<file path="src/rtl/neuron_pkg.sv">
// Shared widths and slot state encoding for the sigmoid LUT arbiter.
package neuron_pkg;

    localparam int LUT_ADDR_W = 10;
    localparam int LUT_DATA_W = 10;

    typedef enum logic [1:0] {
        IDLE     = 2'd0,
        INFLIGHT = 2'd1,
        DONE     = 2'd2
    } slot_state_t;

endpackage

</file>
<file path="src/rtl/rr_arbiter.sv">
// Round-robin arbiter: one-hot grant from a request vector.
// The pointer names the highest-priority index and moves past each winner.
module rr_arbiter #(
    parameter int NUM_REQ = 4,
    parameter int IDX_W   = (NUM_REQ > 1) ? $clog2(NUM_REQ) : 1
) (
    input  logic               clock,
    input  logic               reset,
    input  logic [NUM_REQ-1:0] i_req,
    output logic [NUM_REQ-1:0] o_gnt,
    output logic [IDX_W-1:0]   o_idx,
    output logic               o_any
);

    logic [IDX_W-1:0] r_ptr;
    logic [IDX_W-1:0] w_ptr_nxt;
    logic [IDX_W-1:0] w_cand;

    // Scan upward from the pointer with wrap; first requester found wins
    always_comb begin
        o_gnt  = '0;
        o_idx  = '0;
        o_any  = 1'b0;
        w_cand = '0;
        for (int k = 0; k < NUM_REQ; k++) begin
            w_cand = IDX_W'((int'(r_ptr) + k) % NUM_REQ);
            if (!o_any && i_req[w_cand]) begin
                o_any = 1'b1;
                o_idx = w_cand;
            end
        end
        if (o_any) o_gnt[o_idx] = 1'b1;
    end

    // Next pointer is one past the winner; unchanged when nobody wins
    always_comb begin
        w_ptr_nxt = r_ptr;
        if (o_any)
            w_ptr_nxt = (o_idx == IDX_W'(NUM_REQ - 1)) ? '0 : o_idx + IDX_W'(1);
    end

    // Pointer register
    always_ff @(posedge clock or negedge reset) begin
        if (!reset) r_ptr <= '0;
        else        r_ptr <= w_ptr_nxt;
    end

endmodule

</file>
<file path="src/rtl/sigmoid_lut_arbiter.sv">
// Shares one sigmoid LUT between NUM_REQ neuron requesters.
// Each requester owns a slot (IDLE/INFLIGHT/DONE); a round-robin arbiter
// picks one IDLE requester per cycle, its index rides a tag pipeline beside
// the registered LUT address, and the returning data lands in its slot.
// Optional build macro SIGMOID_ARB_STATS_EN adds grant/conflict counters.
module sigmoid_lut_arbiter
    import neuron_pkg::*;
#(
    parameter int NUM_REQ = 4,
    parameter int LUT_LAT = 1
) (
    input  logic                  clock,
    input  logic                  reset,
    input  logic [NUM_REQ-1:0]    io_req_valid,
    input  logic [NUM_REQ*10-1:0] io_req_addr,
    output logic [NUM_REQ-1:0]    io_req_ready,
    output logic [NUM_REQ-1:0]    io_resp_valid,
    output logic [NUM_REQ*10-1:0] io_resp_data,
    input  logic [NUM_REQ-1:0]    io_resp_ready,
    output logic [9:0]            io_lut_addr,
    input  logic [9:0]            io_lut_data
`ifdef SIGMOID_ARB_STATS_EN
    ,
    output logic [31:0]           io_grant_cnt,
    output logic [31:0]           io_conflict_cnt
`endif
);

    localparam int TAG_W = (NUM_REQ > 1) ? $clog2(NUM_REQ) : 1;

    slot_state_t r_state     [NUM_REQ];
    slot_state_t w_state_nxt [NUM_REQ];

    logic [NUM_REQ-1:0]                 w_idle;
    logic [NUM_REQ-1:0]                 w_elig;
    logic [NUM_REQ-1:0]                 w_gnt;
    logic [TAG_W-1:0]                   w_idx;
    logic                               w_any;
    logic [NUM_REQ-1:0][LUT_ADDR_W-1:0] w_req_addr;
    logic [NUM_REQ-1:0][LUT_DATA_W-1:0] r_data;
    logic [LUT_ADDR_W-1:0]              r_lut_addr;
    logic [LUT_LAT:0]                   r_vld_pipe;
    logic [LUT_LAT:0][TAG_W-1:0]        r_tag_pipe;
    logic                               w_cap;
    logic [TAG_W-1:0]                   w_cap_tag;

    assign w_req_addr   = io_req_addr;
    assign io_resp_data = r_data;
    assign io_lut_addr  = r_lut_addr;
    assign io_req_ready = w_gnt;
    assign w_cap        = r_vld_pipe[LUT_LAT];
    assign w_cap_tag    = r_tag_pipe[LUT_LAT];

    // Slot status decode; kept apart from next-state to avoid a false comb loop
    always_comb begin
        for (int i = 0; i < NUM_REQ; i++) begin
            w_idle[i]        = (r_state[i] == IDLE);
            io_resp_valid[i] = (r_state[i] == DONE);
        end
    end

    // Only IDLE slots compete, and nothing is granted while reset is held
    assign w_elig = io_req_valid & w_idle & {NUM_REQ{reset}};

    rr_arbiter #(
        .NUM_REQ (NUM_REQ),
        .IDX_W   (TAG_W)
    ) u_rr (
        .clock (clock),
        .reset (reset),
        .i_req (w_elig),
        .o_gnt (w_gnt),
        .o_idx (w_idx),
        .o_any (w_any)
    );

    // Slot next-state: accept, capture by tag, release on response handshake
    always_comb begin
        for (int i = 0; i < NUM_REQ; i++) begin
            w_state_nxt[i] = r_state[i];
            case (r_state[i])
                IDLE:     if (w_gnt[i]) w_state_nxt[i] = INFLIGHT;
                INFLIGHT: if (w_cap && (w_cap_tag == TAG_W'(i))) w_state_nxt[i] = DONE;
                DONE:     if (io_resp_ready[i]) w_state_nxt[i] = IDLE;
                default:  w_state_nxt[i] = IDLE;
            endcase
        end
    end

    // Slot state registers
    always_ff @(posedge clock or negedge reset) begin
        if (!reset) begin
            for (int i = 0; i < NUM_REQ; i++) r_state[i] <= IDLE;
        end else begin
            for (int i = 0; i < NUM_REQ; i++) r_state[i] <= w_state_nxt[i];
        end
    end

    // LUT address register and the tag pipeline that tracks the read latency
    always_ff @(posedge clock or negedge reset) begin
        if (!reset) begin
            r_lut_addr <= '0;
            r_vld_pipe <= '0;
            r_tag_pipe <= '0;
        end else begin
            if (w_any) r_lut_addr <= w_req_addr[w_idx];
            r_vld_pipe[0] <= w_any;
            r_tag_pipe[0] <= w_idx;
            for (int k = 1; k <= LUT_LAT; k++) begin
                r_vld_pipe[k] <= r_vld_pipe[k-1];
                r_tag_pipe[k] <= r_tag_pipe[k-1];
            end
        end
    end

    // Result buffers: LUT data lands in the slot named by the tag
    always_ff @(posedge clock or negedge reset) begin
        if (!reset)     r_data <= '0;
        else if (w_cap) r_data[w_cap_tag] <= io_lut_data;
    end

`ifdef SIGMOID_ARB_STATS_EN
    logic [31:0] r_grant_cnt;
    logic [31:0] r_conflict_cnt;

    assign io_grant_cnt    = r_grant_cnt;
    assign io_conflict_cnt = r_conflict_cnt;

    // Free-running wrap-around counters of grants and contended cycles
    always_ff @(posedge clock or negedge reset) begin
        if (!reset) begin
            r_grant_cnt    <= '0;
            r_conflict_cnt <= '0;
        end else begin
            if (w_any)                r_grant_cnt    <= r_grant_cnt + 32'd1;
            if ($countones(w_elig) > 1) r_conflict_cnt <= r_conflict_cnt + 32'd1;
        end
    end
`endif

endmodule

</file>
<file path="config.mk">
export PLATFORM = ihp-sg13g2
export DESIGN_NAME = sigmoid_lut_arbiter
export DESIGN_NICKNAME = d
export VERILOG_FILES = /design/src/rtl/neuron_pkg.sv /design/src/rtl/rr_arbiter.sv /design/src/rtl/sigmoid_lut_arbiter.sv
export SDC_FILE = /design/constraint.sdc
export NUM_CORES = 1
export LEC_CHECK = 0
export ABC_AREA = 1
export ABC_CLOCK_PERIOD_IN_PS = 1600
export BUFFER_PORTS_ARGS = -buffer_cell sg13g2_buf_4
export CAP_MARGIN = 10
export CORE_MARGIN = 20
export CORE_UTILIZATION = 45
export CTS_CLUSTER_SIZE = 7
export DETAILED_ROUTE_END_ITERATION = 8
export PLACE_DENSITY_LB_ADDON = 0.12
export SYNTH_ARGS = -nofsm -noshare
export SYNTH_HDL_FRONTEND = slang
export SYNTH_SLANG_ARGS = --single-unit
</file>
<file path="constraint.sdc">
create_clock -name clock -period 1.6 [get_ports clock]
set_input_delay 0.4 -clock clock [delete_from_list [all_inputs] [get_ports clock]]
set_output_delay 0.4 -clock clock [all_outputs]
set_load 0.05 [all_outputs]
</file>
==> results.sh, run 1 <==
export IMPL_status="finished, violations left"
export IMPL_violations="max-fanout violations, negative setup slack"
export IMPL_place_hpwl_microns=11200
export IMPL_hold_path_cell_count=0
export IMPL_slowest_delay_ps=250
export IMPL_crit_slowest_cell="dfrbpq_2"
export IMPL_arrival_ps=1480
export IMPL_ys_ff_latch=66
export IMPL_fin_util_pct=69.7
export IMPL_clk_pin_slew_worst_paths_ps=30
export IMPL_drc=0
export IMPL_clkSinkCount=66
export IMPL_layout_nets=636
export IMPL_first_pass_iters=4
export IMPL_area_growth_pct=49.7
export IMPL_powerDensity_nw_per_um2=1160
export IMPL_p_leak_uw=0.304
export IMPL_fp_coreArea_sq_um=12300
export IMPL_ys_seq_area_share_pct=56.4
export IMPL_htreeDepth=4
export IMPL_syn_avg_cell_area_sq_um=15.3
export IMPL_netlist_area_sq_um=5740
export IMPL_num_io_pins=118
export IMPL_crit_start="u_rr.r_ptr[0]"
export IMPL_hold_viol_final=0
export IMPL_port_buffers=117
export IMPL_setup_viol=6
export IMPL_holdPathEnd="w_cap_tag[1]"
export IMPL_placed_cell_area_sq_um=7750
export IMPL_tap_cells=0
export IMPL_gr_usage_all_layers_pct=8.30
export IMPL_cpMostUsedCell="buf_1"
export IMPL_r2r_setup_slack_ps=-140
export IMPL_worst_pin_slew_ps=300
export IMPL_cap_violations=0
export IMPL_routabilityCongestion=0.528
export IMPL_cts_made_buffers=17
export IMPL_grt_max_degree=17
export IMPL_vias=3052
export IMPL_final_area_sq_um=8590
export IMPL_max_slew_margin_rel_pct=88.1
export IMPL_cts_path_max_buffers=2
export IMPL_netlist_area_leader_share_pct=56.4
export IMPL_critPathMaxFanout=7
export IMPL_start_kind="flip-flop"
export IMPL_rows=29
export IMPL_clockRootBuffer="buf_4"
export IMPL_wl_per_cell_microns=23.9
export IMPL_synthTopCellsByArea="dfrbpq_1 (56%), nand2_1 (13%), o21ai_1 (7.8%)"
export IMPL_drive_gt1_share_pct=32.5
export IMPL_postCtsHoldBufs=0
export IMPL_reg2reg_from="r_state[2]"
export IMPL_pre_cts_ws_ps=-224
export IMPL_via_per_inst=5.19
export IMPL_grt_pass1_vias=3199
export IMPL_r2r_end="r_state[6]"
export IMPL_drtIter0Drc=182
export IMPL_hp_class="flip-flop to flip-flop"
export IMPL_ir_drop_uv=15400
export IMPL_grt_first_pass_wirelength_microns=21700
export IMPL_final_cell_mix="buf_4 (115), nand2_1 (86), buf_1 (67), dfrbpq_1 (62), o21ai_1 (49)"
export IMPL_die_w_microns=153
export IMPL_drt_total_wl_microns=14100
export IMPL_period_needed_ps=1880
export IMPL_worstPathRequired_ps=1200
export IMPL_fin_crit_sh_pct=118
export IMPL_antenna_found_initial=0
export IMPL_diodes=0
export IMPL_final_common_cell="buf_4"
export IMPL_cp_end_kind="output port"
export IMPL_hold_start="r_tag_pipe[1]"
export IMPL_final_setup_worst_slack_ps=-283
export IMPL_clock_skew_final_ps=4.85
export IMPL_rsz0062_at_grt="true"
export IMPL_die_h_microns=153
export IMPL_critPathKind="flip-flop to output port"
export IMPL_yosys_warnings=1
export IMPL_initial_utilization_pct=46.6
export IMPL_die_area_sq_um=23400
export IMPL_fillers=610
export IMPL_drv_fanout=1
export IMPL_synth_nets=434
export IMPL_yosysTopAreaCell="dfrbpq_1"
export IMPL_synth_lib_cells_used_distinct=23
export IMPL_report_final_slew_viol_count=0
export IMPL_whs_ps=193
export IMPL_crit_chain="xnor2_1 > buf_1 > buf_1 > nand4_1 > nand2_2 > nor2b_2 > buf_1 > nor2_2 > buf_8"
export IMPL_synthCells=374
export IMPL_reg2reg_depth=19
export IMPL_antenna_left=0
export IMPL_clk_latency_ps=330
export IMPL_max_freq_mhz=531
export IMPL_cts_tree="built"
export IMPL_overflow=0
metrics by stage:
| stage | cells | TNS, ps | total power (uW) |
|---|---|---|---|
| 2_1_floorplan | 374 | -90.4 | 6480 |
| 3_3_place_gp | 531 | -1940 | 8100 |
| 3_5_place_dp | 531 | -3160 | 8180 |
| 4_1_cts | 582 | -1180 | 9760 |
| 5_1_grt | 588 | -3150 | 10500 |
| 6_report | 588 | -1220 | 9930 |
kinds of logic (layout without fill, tap and decap cells):
| group | Yosys count | after routing | synth area share (%) |
|---|---|---|---|
| AND/OR/NAND/NOR | 209 | 209 | 29.2 |
| flip-flops | 66 | 66 | 56.4 |
| AO/OA/AOI/OAI | 53 | 53 | 8.45 |
| buffers and inverters | 45 | 259 | 5.69 |
| XOR/XNOR | 1 | 1 | 0.253 |
Yosys cell counts (all sizes together):
master  instances
nand2         102
dfrbpq         66
o21ai          49
nand3          41
nor2           32
inv            28
nor2b          18
buf            17
nand2b         10
nor3            4
a21oi           3
a21o            1
and2            1
nand4           1
xnor2           1
worst max-delay path, delay by kind of cell, from the launching register on:
| kind | cells | cell delay, ps |
|---|---|---|
| buf+inv | 4 | 370 |
| simple gates | 4 | 350 |
| flops | 1 | 250 |
| xor+xnor | 1 | 180 |
state kept, by name, summed over array words and instances, names as in the netlist:
name,count
io_lut_addr,10
io_resp_data,40
r_state,8
r_tag_pipe,2
r_vld_pipe,2
u_rr.r_ptr,2
w_cap_tag,2
where the power goes:
group / internal (uW) / switching, uW
registers: 3370 / 290
logic: 2090 / 2930
clock network: 778 / 483
layer usage:
| layer | up-vias | track usage (%) | routed length, microns |
|---|---|---|---|
| Metal4 | 0 | 0 | 271 |
| Metal2 | 1344 | 21.4 | 7820 |
| Metal3 | 39 | 12.8 | 5970 |
| Metal5 | - | 0 | 0 |
| Metal1 | 1669 | - | - |
layout make-up:
cell class,instances,area [sq um],area share [%]
clock inverters,14,76.2,0.887
multi-input cells,263,2260,26.3
repair buffers,200,2440,28.5
clock buffers,17,392,4.56
inverters,28,176,2.05
flip-flops and latches,66,3240,37.7
how the worst max path moves through the flow:
stage          cells past startpoint              end  slack (ps)
2_1_floorplan                     12  io_req_ready[0]         -50
4_1_cts                           10  io_req_ready[1]        -250
5_1_grt                           12  io_req_ready[2]        -400
3_3_place_gp                      13  io_req_ready[1]        -150
3_5_place_dp                      18   io_lut_addr[9]        -220
6_report                           9  io_req_ready[3]        -280
repair_timing:
| action | 4_1_cts | 5_1_grt |
|---|---|---|
| pin swaps | 15 | 22 |
| setup buffers | 20 | 14 |
| setup endpoints to repair | 14 | 17 |
| gates resized for setup | 22 | 22 |
(Power assumes the default switching activity.)
==> inputs of run 2 (changes only) <==
--- a/config.mk
+++ b/config.mk
@@ -6,7 +6,7 @@
 export NUM_CORES = 1
 export LEC_CHECK = 0
 export ABC_AREA = 1
-export ABC_CLOCK_PERIOD_IN_PS = 1600
+export ABC_CLOCK_PERIOD_IN_PS = 1800
 export BUFFER_PORTS_ARGS = -buffer_cell sg13g2_buf_4
 export CAP_MARGIN = 10
 export CORE_MARGIN = 20
==> constraint.sdc (replaced) <==
create_clock -name clock -period 1.8 [get_ports clock]
set_input_delay 0.45 -clock clock [delete_from_list [all_inputs] [get_ports clock]]
set_output_delay 0.45 -clock clock [all_outputs]
set_load 0.05 [all_outputs]
==> run 2 against run 1 <==
The flow still finishes with violations (max-fanout violations, negative setup slack); sequential share of layout area up 0.95 points; combinational power down 14%; routed wire length down 1.6%; power decreased by 12%; clock-buffer cell count is the same; sequential power shrank 11%; first-iteration DRC count shrank 32%; critical endpoint is now io_req_ready[2].
==> results.sh, run 2 (synthesis results as in run 1) <==
export IMPL_status="finished, violations left"
export IMPL_violations="max-fanout violations, negative setup slack"
export IMPL_hold_viol_final=0
export IMPL_clockRootBuffer="buf_4"
export IMPL_hp_class="flip-flop to flip-flop"
export IMPL_initial_utilization_pct=46.6
export IMPL_antenna_left=0
export IMPL_die_h_microns=153
export IMPL_p_leak_uw=0.313
export IMPL_overflow=0
export IMPL_crit_slowest_cell="buf_8"
export IMPL_drt_total_wl_microns=13800
export IMPL_grt_pass1_vias=3113
export IMPL_slowest_delay_ps=110
export IMPL_grt_first_pass_wirelength_microns=21200
export IMPL_hold_path_cell_count=0
export IMPL_report_final_slew_viol_count=0
export IMPL_reg2reg_from="u_rr.r_ptr[0]"
export IMPL_cts_made_buffers=17
export IMPL_arrival_ps=1490
export IMPL_cts_tree="built"
export IMPL_reg2reg_depth=16
export IMPL_cp_end_kind="output port"
export IMPL_r2r_setup_slack_ps=160
export IMPL_rows=29
export IMPL_clk_pin_slew_worst_paths_ps=30
export IMPL_area_growth_pct=45.9
export IMPL_first_pass_iters=6
export IMPL_clock_skew_final_ps=2.93
export IMPL_fillers=627
export IMPL_wl_per_cell_microns=24.4
export IMPL_antenna_found_initial=0
export IMPL_gr_usage_all_layers_pct=8.11
export IMPL_drc=0
export IMPL_final_setup_worst_slack_ps=-140
export IMPL_drtIter0Drc=123
export IMPL_finalPower_uw=8700
export IMPL_cp_num_buf_inv=4
export IMPL_clkSinkCount=66
export IMPL_vias=2982
export IMPL_worst_pin_slew_ps=290
export IMPL_final_common_cell="buf_4"
export IMPL_die_area_sq_um=23400
export IMPL_critPathKind="input pin to output port"
export IMPL_final_cell_mix="buf_4 (114), nand2_1 (96), dfrbpq_1 (64), o21ai_1 (49), buf_1 (49)"
export IMPL_multi_input_area_sq_um=2210
export IMPL_num_io_pins=118
export IMPL_seq_area_sq_um=3240
export IMPL_crit_start="reset"
export IMPL_routabilityCongestion=0.509
export IMPL_period_needed_ps=1940
export IMPL_grt_max_degree=17
export IMPL_whs_ps=194
export IMPL_place_hpwl_microns=11300
export IMPL_hold_start="r_tag_pipe[1]"
export IMPL_postCtsHoldBufs=0
export IMPL_critPathMaxFanout=6
export IMPL_max_slew_margin_rel_pct=88.4
export IMPL_drive_gt1_share_pct=29.9
export IMPL_diodes=0
export IMPL_powerDensity_nw_per_um2=1040
export IMPL_cpMostUsedCell="nand2_1"
export IMPL_holdPathEnd="w_cap_tag[1]"
export IMPL_layout_nets=614
export IMPL_rsz0062_at_grt="true"
export IMPL_tap_cells=0
export IMPL_die_w_microns=153
export IMPL_cap_violations=0
export IMPL_htreeDepth=4
export IMPL_max_freq_mhz=516
export IMPL_crit_chain="buf_4 > nand2_1 > inv_1 > nand3_1 > nand2_1 > nand2_1 > o21ai_1 > nand2_1 > nand2_1 > nor2b_2 > buf_1 > nor2_2 > buf_8"
export IMPL_port_buffers=117
export IMPL_r2r_end="io_lut_addr[0]"
export IMPL_drv_fanout=1
export IMPL_fp_coreArea_sq_um=12300
export IMPL_via_per_inst=5.27
export IMPL_ir_drop_uv=29000
export IMPL_instances_no_fill=566
export IMPL_critPathTopFamily="simple AND/OR/NAND/NOR gates"
export IMPL_clk_latency_ps=320
export IMPL_fin_crit_sh_pct=108
export IMPL_placedCellCount=526
export IMPL_setup_viol=4
export IMPL_largest_register_ffs=40
export IMPL_start_kind="input pin"
export IMPL_worstPathRequired_ps=1350
export IMPL_cts_path_max_buffers=2
## run 2: how the worst max path moves through the flow
| stage | end | slack, ps | depth (start not counted) |
|---|---|---|---|
| after floorplan | io_req_ready[2] | 20 | 12 |
| after global placement | io_req_ready[0] | -90 | 13 |
| after detailed placement | io_req_ready[2] | -110 | 13 |
| after CTS | io_req_ready[0] | -120 | 11 |
| after global routing | io_req_ready[3] | -250 | 11 |
| final | io_req_ready[2] | -140 | 13 |
## run 2: power by group
| group | total (uW) | switching [uW] | internal (uW) |
|---|---|---|---|
| Combinational | 4320 | 2540 | 1780 |
| Sequential | 3260 | 270 | 2990 |
| Clock | 1120 | 426 | 691 |
| Total | 8700 | 3230 | 5460 |
## run 2: stage by stage
stage / setup TNS, ps / utilization [%] / area, sq um / setup slack, ps
floorplan: 0 / - / 5740 / 21.8
global placement: -901 / 62.8 / 7730 / -90.6
detailed placement: -1820 / 62.8 / 7730 / -112
CTS: -469 / 68.1 / 8390 / -117
global route: -978 / 68.0 / 8370 / -252
finish: -479 / 68.0 / 8370 / -140
## run 2: what timing repair did
action                     4_1_cts  5_1_grt
gates resized for setup         20        1
pin swaps                        8        4
gates cloned                     0        0
setup endpoints to repair        4        8
setup buffers                   12        2
## run 2: per-layer routing
metal	up-vias	global-route usage, %	routed length [microns]
Metal1	1630	-	-
Metal5	-	0	0
Metal4	0	0	111
Metal3	29	12.6	5910
Metal2	1323	20.8	7810
## run 2: worst reg2reg max path, stage by stage (launching register included)
cell	delay, ps
dfrbpq_2	220
xnor2_1	160
nand3_1	140
nand2_2	70
buf_1	70
nand2_1	50
nand3_1	50
nand2_2	90
buf_8	100
nor2_2	80
buf_1	80
buf_1	100
buf_8	100
nand2_1	50
nand3_1	70
nor2b_2	40
nor2b_1	50
## run 2: cell type report
cell class | instances | area share [%]
clock inverter | 14 | 0.911
inverter | 28 | 1.97
multi-input combinational | 263 | 26.4
sequential | 66 | 38.7
clock buffer | 17 | 4.68
timing repair buffer | 178 | 27.3
==> inputs of run 3 (changes only) <==
--- a/config.mk
+++ b/config.mk
@@ -5,7 +5,7 @@
 export SDC_FILE = /design/constraint.sdc
 export NUM_CORES = 1
 export LEC_CHECK = 0
-export ABC_AREA = 1
+export ABC_AREA = 0
 export ABC_CLOCK_PERIOD_IN_PS = 1800
 export BUFFER_PORTS_ARGS = -buffer_cell sg13g2_buf_4
 export CAP_MARGIN = 10
==> run 3 against run 2 <==
The run still ends with max-fanout violations, negative setup slack unresolved; first-iteration DRC count down 48%; critical endpoint is now io_req_ready[1]; register-to-register slack worse by 20 ps; worst setup slack better by 110 ps; via count fell by 23%; global-route usage shrank 0.92 points; power shrank 17%; core utilization up 3.4 points; fmax increased by 5.9%; routed wire length decreased by 17%; clock skew hardly changed.
==> results.sh, run 3 <==
export IMPL_critPathMaxFanout=7
export IMPL_rsz0062_at_grt="true"
export IMPL_gr_usage_all_layers_pct=7.19
export IMPL_die_area_sq_um=22000
export IMPL_r2r_setup_slack_ps=140
export IMPL_arrival_ps=1380
export IMPL_ys_ff_latch=66
export IMPL_grt_max_degree=17
export IMPL_synthTopCellsByArea="dfrbpq_1 (61%), mux2_1 (17%), nand2_1 (3.6%)"
export IMPL_p_sw_uw=2310
export IMPL_netlist_area_sq_um=5290
export IMPL_wl_metal4_microns=95
export IMPL_synthCells=232
export IMPL_antenna_found_initial=0
export IMPL_report_final_slew_viol_count=0
export IMPL_p_leak_uw=0.270
export IMPL_reg2reg_depth=12
export IMPL_port_buffers=117
export IMPL_vias=2288
export IMPL_hp_class="flip-flop to flip-flop"
export IMPL_power_frac_comb_pct=40.3
export IMPL_cts_path_max_buffers=2
export IMPL_cp_end_kind="output port"
export IMPL_final_common_cell="buf_4"
export IMPL_yosys_top_cells_count="dfrbpq_1 (66), mux2_1 (51), nand2_1 (26), inv_1 (12)"
export IMPL_final_cell_mix="buf_4 (113), dfrbpq_1 (62), mux2_1 (51), buf_1 (39), nand2_1 (26)"
export IMPL_cts_tree="built"
export IMPL_cap_violations=0
export IMPL_cpMostUsedCell="buf_2"
export IMPL_drv_fanout=1
export IMPL_fin_crit_sh_pct=102
export IMPL_die_w_microns=148
export IMPL_largest_register_ffs=40
export IMPL_clock_skew_final_ps=2.53
export IMPL_antenna_left=0
export IMPL_tap_cells=0
export IMPL_clockRootBuffer="buf_4"
export IMPL_max_freq_mhz=546
export IMPL_yosysTopAreaCell="dfrbpq_1"
export IMPL_overflow=0
export IMPL_drc=0
export IMPL_crit_chain="buf_16 > buf_2 > and3_1 > mux2_1 > a221oi_1 > buf_2 > nor2b_2 > buf_8"
export IMPL_worst_pin_slew_ps=284
export IMPL_worstPathRequired_ps=1350
export IMPL_start_kind="input pin"
export IMPL_syn_avg_cell_area_sq_um=22.8
export IMPL_cp_endpoint="io_req_ready[1]"
export IMPL_clk_latency_ps=330
export IMPL_powerDensity_nw_per_um2=921
export IMPL_drive_gt1_share_pct=39.0
export IMPL_clkSinkCount=66
export IMPL_htreeDepth=4
export IMPL_synth_most_common_cell="dfrbpq_1"
export IMPL_internal_power_uw=4940
export IMPL_via_per_inst=5.47
export IMPL_power_frac_seq_pct=44.5
export IMPL_crit_slowest_cell="buf_2"
export IMPL_critPathKind="input pin to output port"
export IMPL_drt_metal2_wl_microns=5860
export IMPL_synth_top_flop_cell="dfrbpq_1"
export IMPL_reg2reg_from="r_state[2]"
export IMPL_netlist_area_leader_share_pct=61.1
export IMPL_grt_pass1_vias=2562
export IMPL_violations="max-fanout violations, negative setup slack"
export IMPL_yosys_warnings=1
export IMPL_status="finished, violations left"
export IMPL_period_needed_ps=1830
export IMPL_hold_viol_final=0
export IMPL_rows=27
export IMPL_crit_start="reset"
export IMPL_grt_first_pass_wirelength_microns=17300
export IMPL_ys_seq_area_share_pct=61.1
export IMPL_layout_nets=466
export IMPL_fp_coreArea_sq_um=11000
export IMPL_setup_viol=4
export IMPL_power_frac_clock_pct=15.2
export IMPL_final_setup_worst_slack_ps=-31.5
export IMPL_die_h_microns=148
export IMPL_finalPower_uw=7250
export IMPL_max_slew_margin_rel_pct=88.7
export IMPL_initial_utilization_pct=48.0
export IMPL_switching_share_pct=31.9
export IMPL_ir_drop_uv=7700
export IMPL_wl_per_cell_microns=27.6
export IMPL_r2r_end="io_lut_addr[2]"
export IMPL_drt_total_wl_microns=11500
export IMPL_drtIter0Drc=64
export IMPL_pre_cts_ws_ps=-88.1
export IMPL_slowest_delay_ps=160
export IMPL_cts_made_buffers=17
export IMPL_synth_nets=292
export IMPL_diodes=0
export IMPL_place_hpwl_microns=9280
export IMPL_num_io_pins=118
export IMPL_first_pass_iters=5
export IMPL_area_growth_pct=48.7
export IMPL_routabilityCongestion=0.594
export IMPL_dr_wl_metal3_microns=5580
export IMPL_clk_pin_slew_worst_paths_ps=30
export IMPL_synth_lib_cells_used_distinct=29
-- run 3: cell count changes after synthesis, moves of 13 or more --
| cell | before | now |
|---|---|---|
| nand3_1 | 41 | 2 |
| inv_1 | 25 | 12 |
| o21ai_1 | 49 | 2 |
| mux2_1 | 0 | 51 |
| nor2_1 | 30 | 3 |
| nand2_1 | 99 | 26 |
-- run 3: critical path, delay by kind of cell --
kind,cells,cell delay (ps)
mux,1,130
simple gates,2,260
buf+inv,4,410
compound gates,1,140
-- run 3: how the worst min path moves through the flow --
| stage | end | from | cells past startpoint |
|---|---|---|---|
| 5_1_grt | r_vld_pipe[1] | r_vld_pipe[0] | 0 |
| 3_5_place_dp | r_vld_pipe[1] | r_vld_pipe[0] | 0 |
| 3_3_place_gp | r_vld_pipe[1] | r_vld_pipe[0] | 0 |
| 6_report | r_vld_pipe[1] | r_vld_pipe[0] | 0 |
| 2_1_floorplan | r_vld_pipe[1] | r_vld_pipe[0] | 0 |
| 4_1_cts | r_vld_pipe[1] | r_vld_pipe[0] | 0 |
-- run 3: timing repair --
action                     CTS  global route
setup endpoints to repair    4             5
resized for setup           17             2
pin swaps                    6             3
setup buffers               13             1
hold buffers                 0             0
-- run 3: through the flow --
stage	util [%]	TNS, ps	hold slack [ps]	area [sq um]	std cells
2_1_floorplan	-	-24.5	184	5330	232
3_3_place_gp	65.1	-344	185	7180	373
3_5_place_dp	65.1	-909	188	7180	373
4_1_cts	71.2	-0.810	193	7840	417
5_1_grt	71.4	-373	199	7870	418
6_report	71.4	-71.3	194	7870	418
-- run 3: final cells by class --
| type | count | area (sq um) |
|---|---|---|
| clock buffers | 17 | 392 |
| multi-input cells | 142 | 1890 |
| flip-flops and latches | 66 | 3240 |
| clock inverters | 14 | 76.2 |
| inverters | 13 | 102 |
| fillers | 485 | 3150 |
| repair buffers | 166 | 2170 |
-- run 3: power by group through the flow --
| stage | clock network [uW] | registers, uW | logic [uW] |
|---|---|---|---|
| 4_1_cts | 1120 | 3230 | 2930 |
| 2_1_floorplan | 0 | 4070 | 911 |
| 5_1_grt | 1180 | 3280 | 3080 |
| 3_3_place_gp | 0 | 3230 | 2820 |
| 3_5_place_dp | 0 | 3240 | 2840 |
| 6_report | 1100 | 3220 | 2920 |
-- run 3: cells by family after synthesis --
| group | Yosys count | synth area share (%) |
|---|---|---|
| mux | 51 | 17.5 |
| buf+inv | 24 | 3.77 |
| flops | 66 | 61.1 |
| simple gates | 70 | 12.7 |
| compound gates | 21 | 4.97 |
-- run 3: metal layers --
layer / vias up / global-route usage (%) / share of wire (%)
Metal2: 1021 / 16.4 / 51
Metal3: 31 / 12.7 / 48
Metal5: - / 0 / 0
Metal1: 1236 / - / -
Metal4: 0 / 0 / 0.82
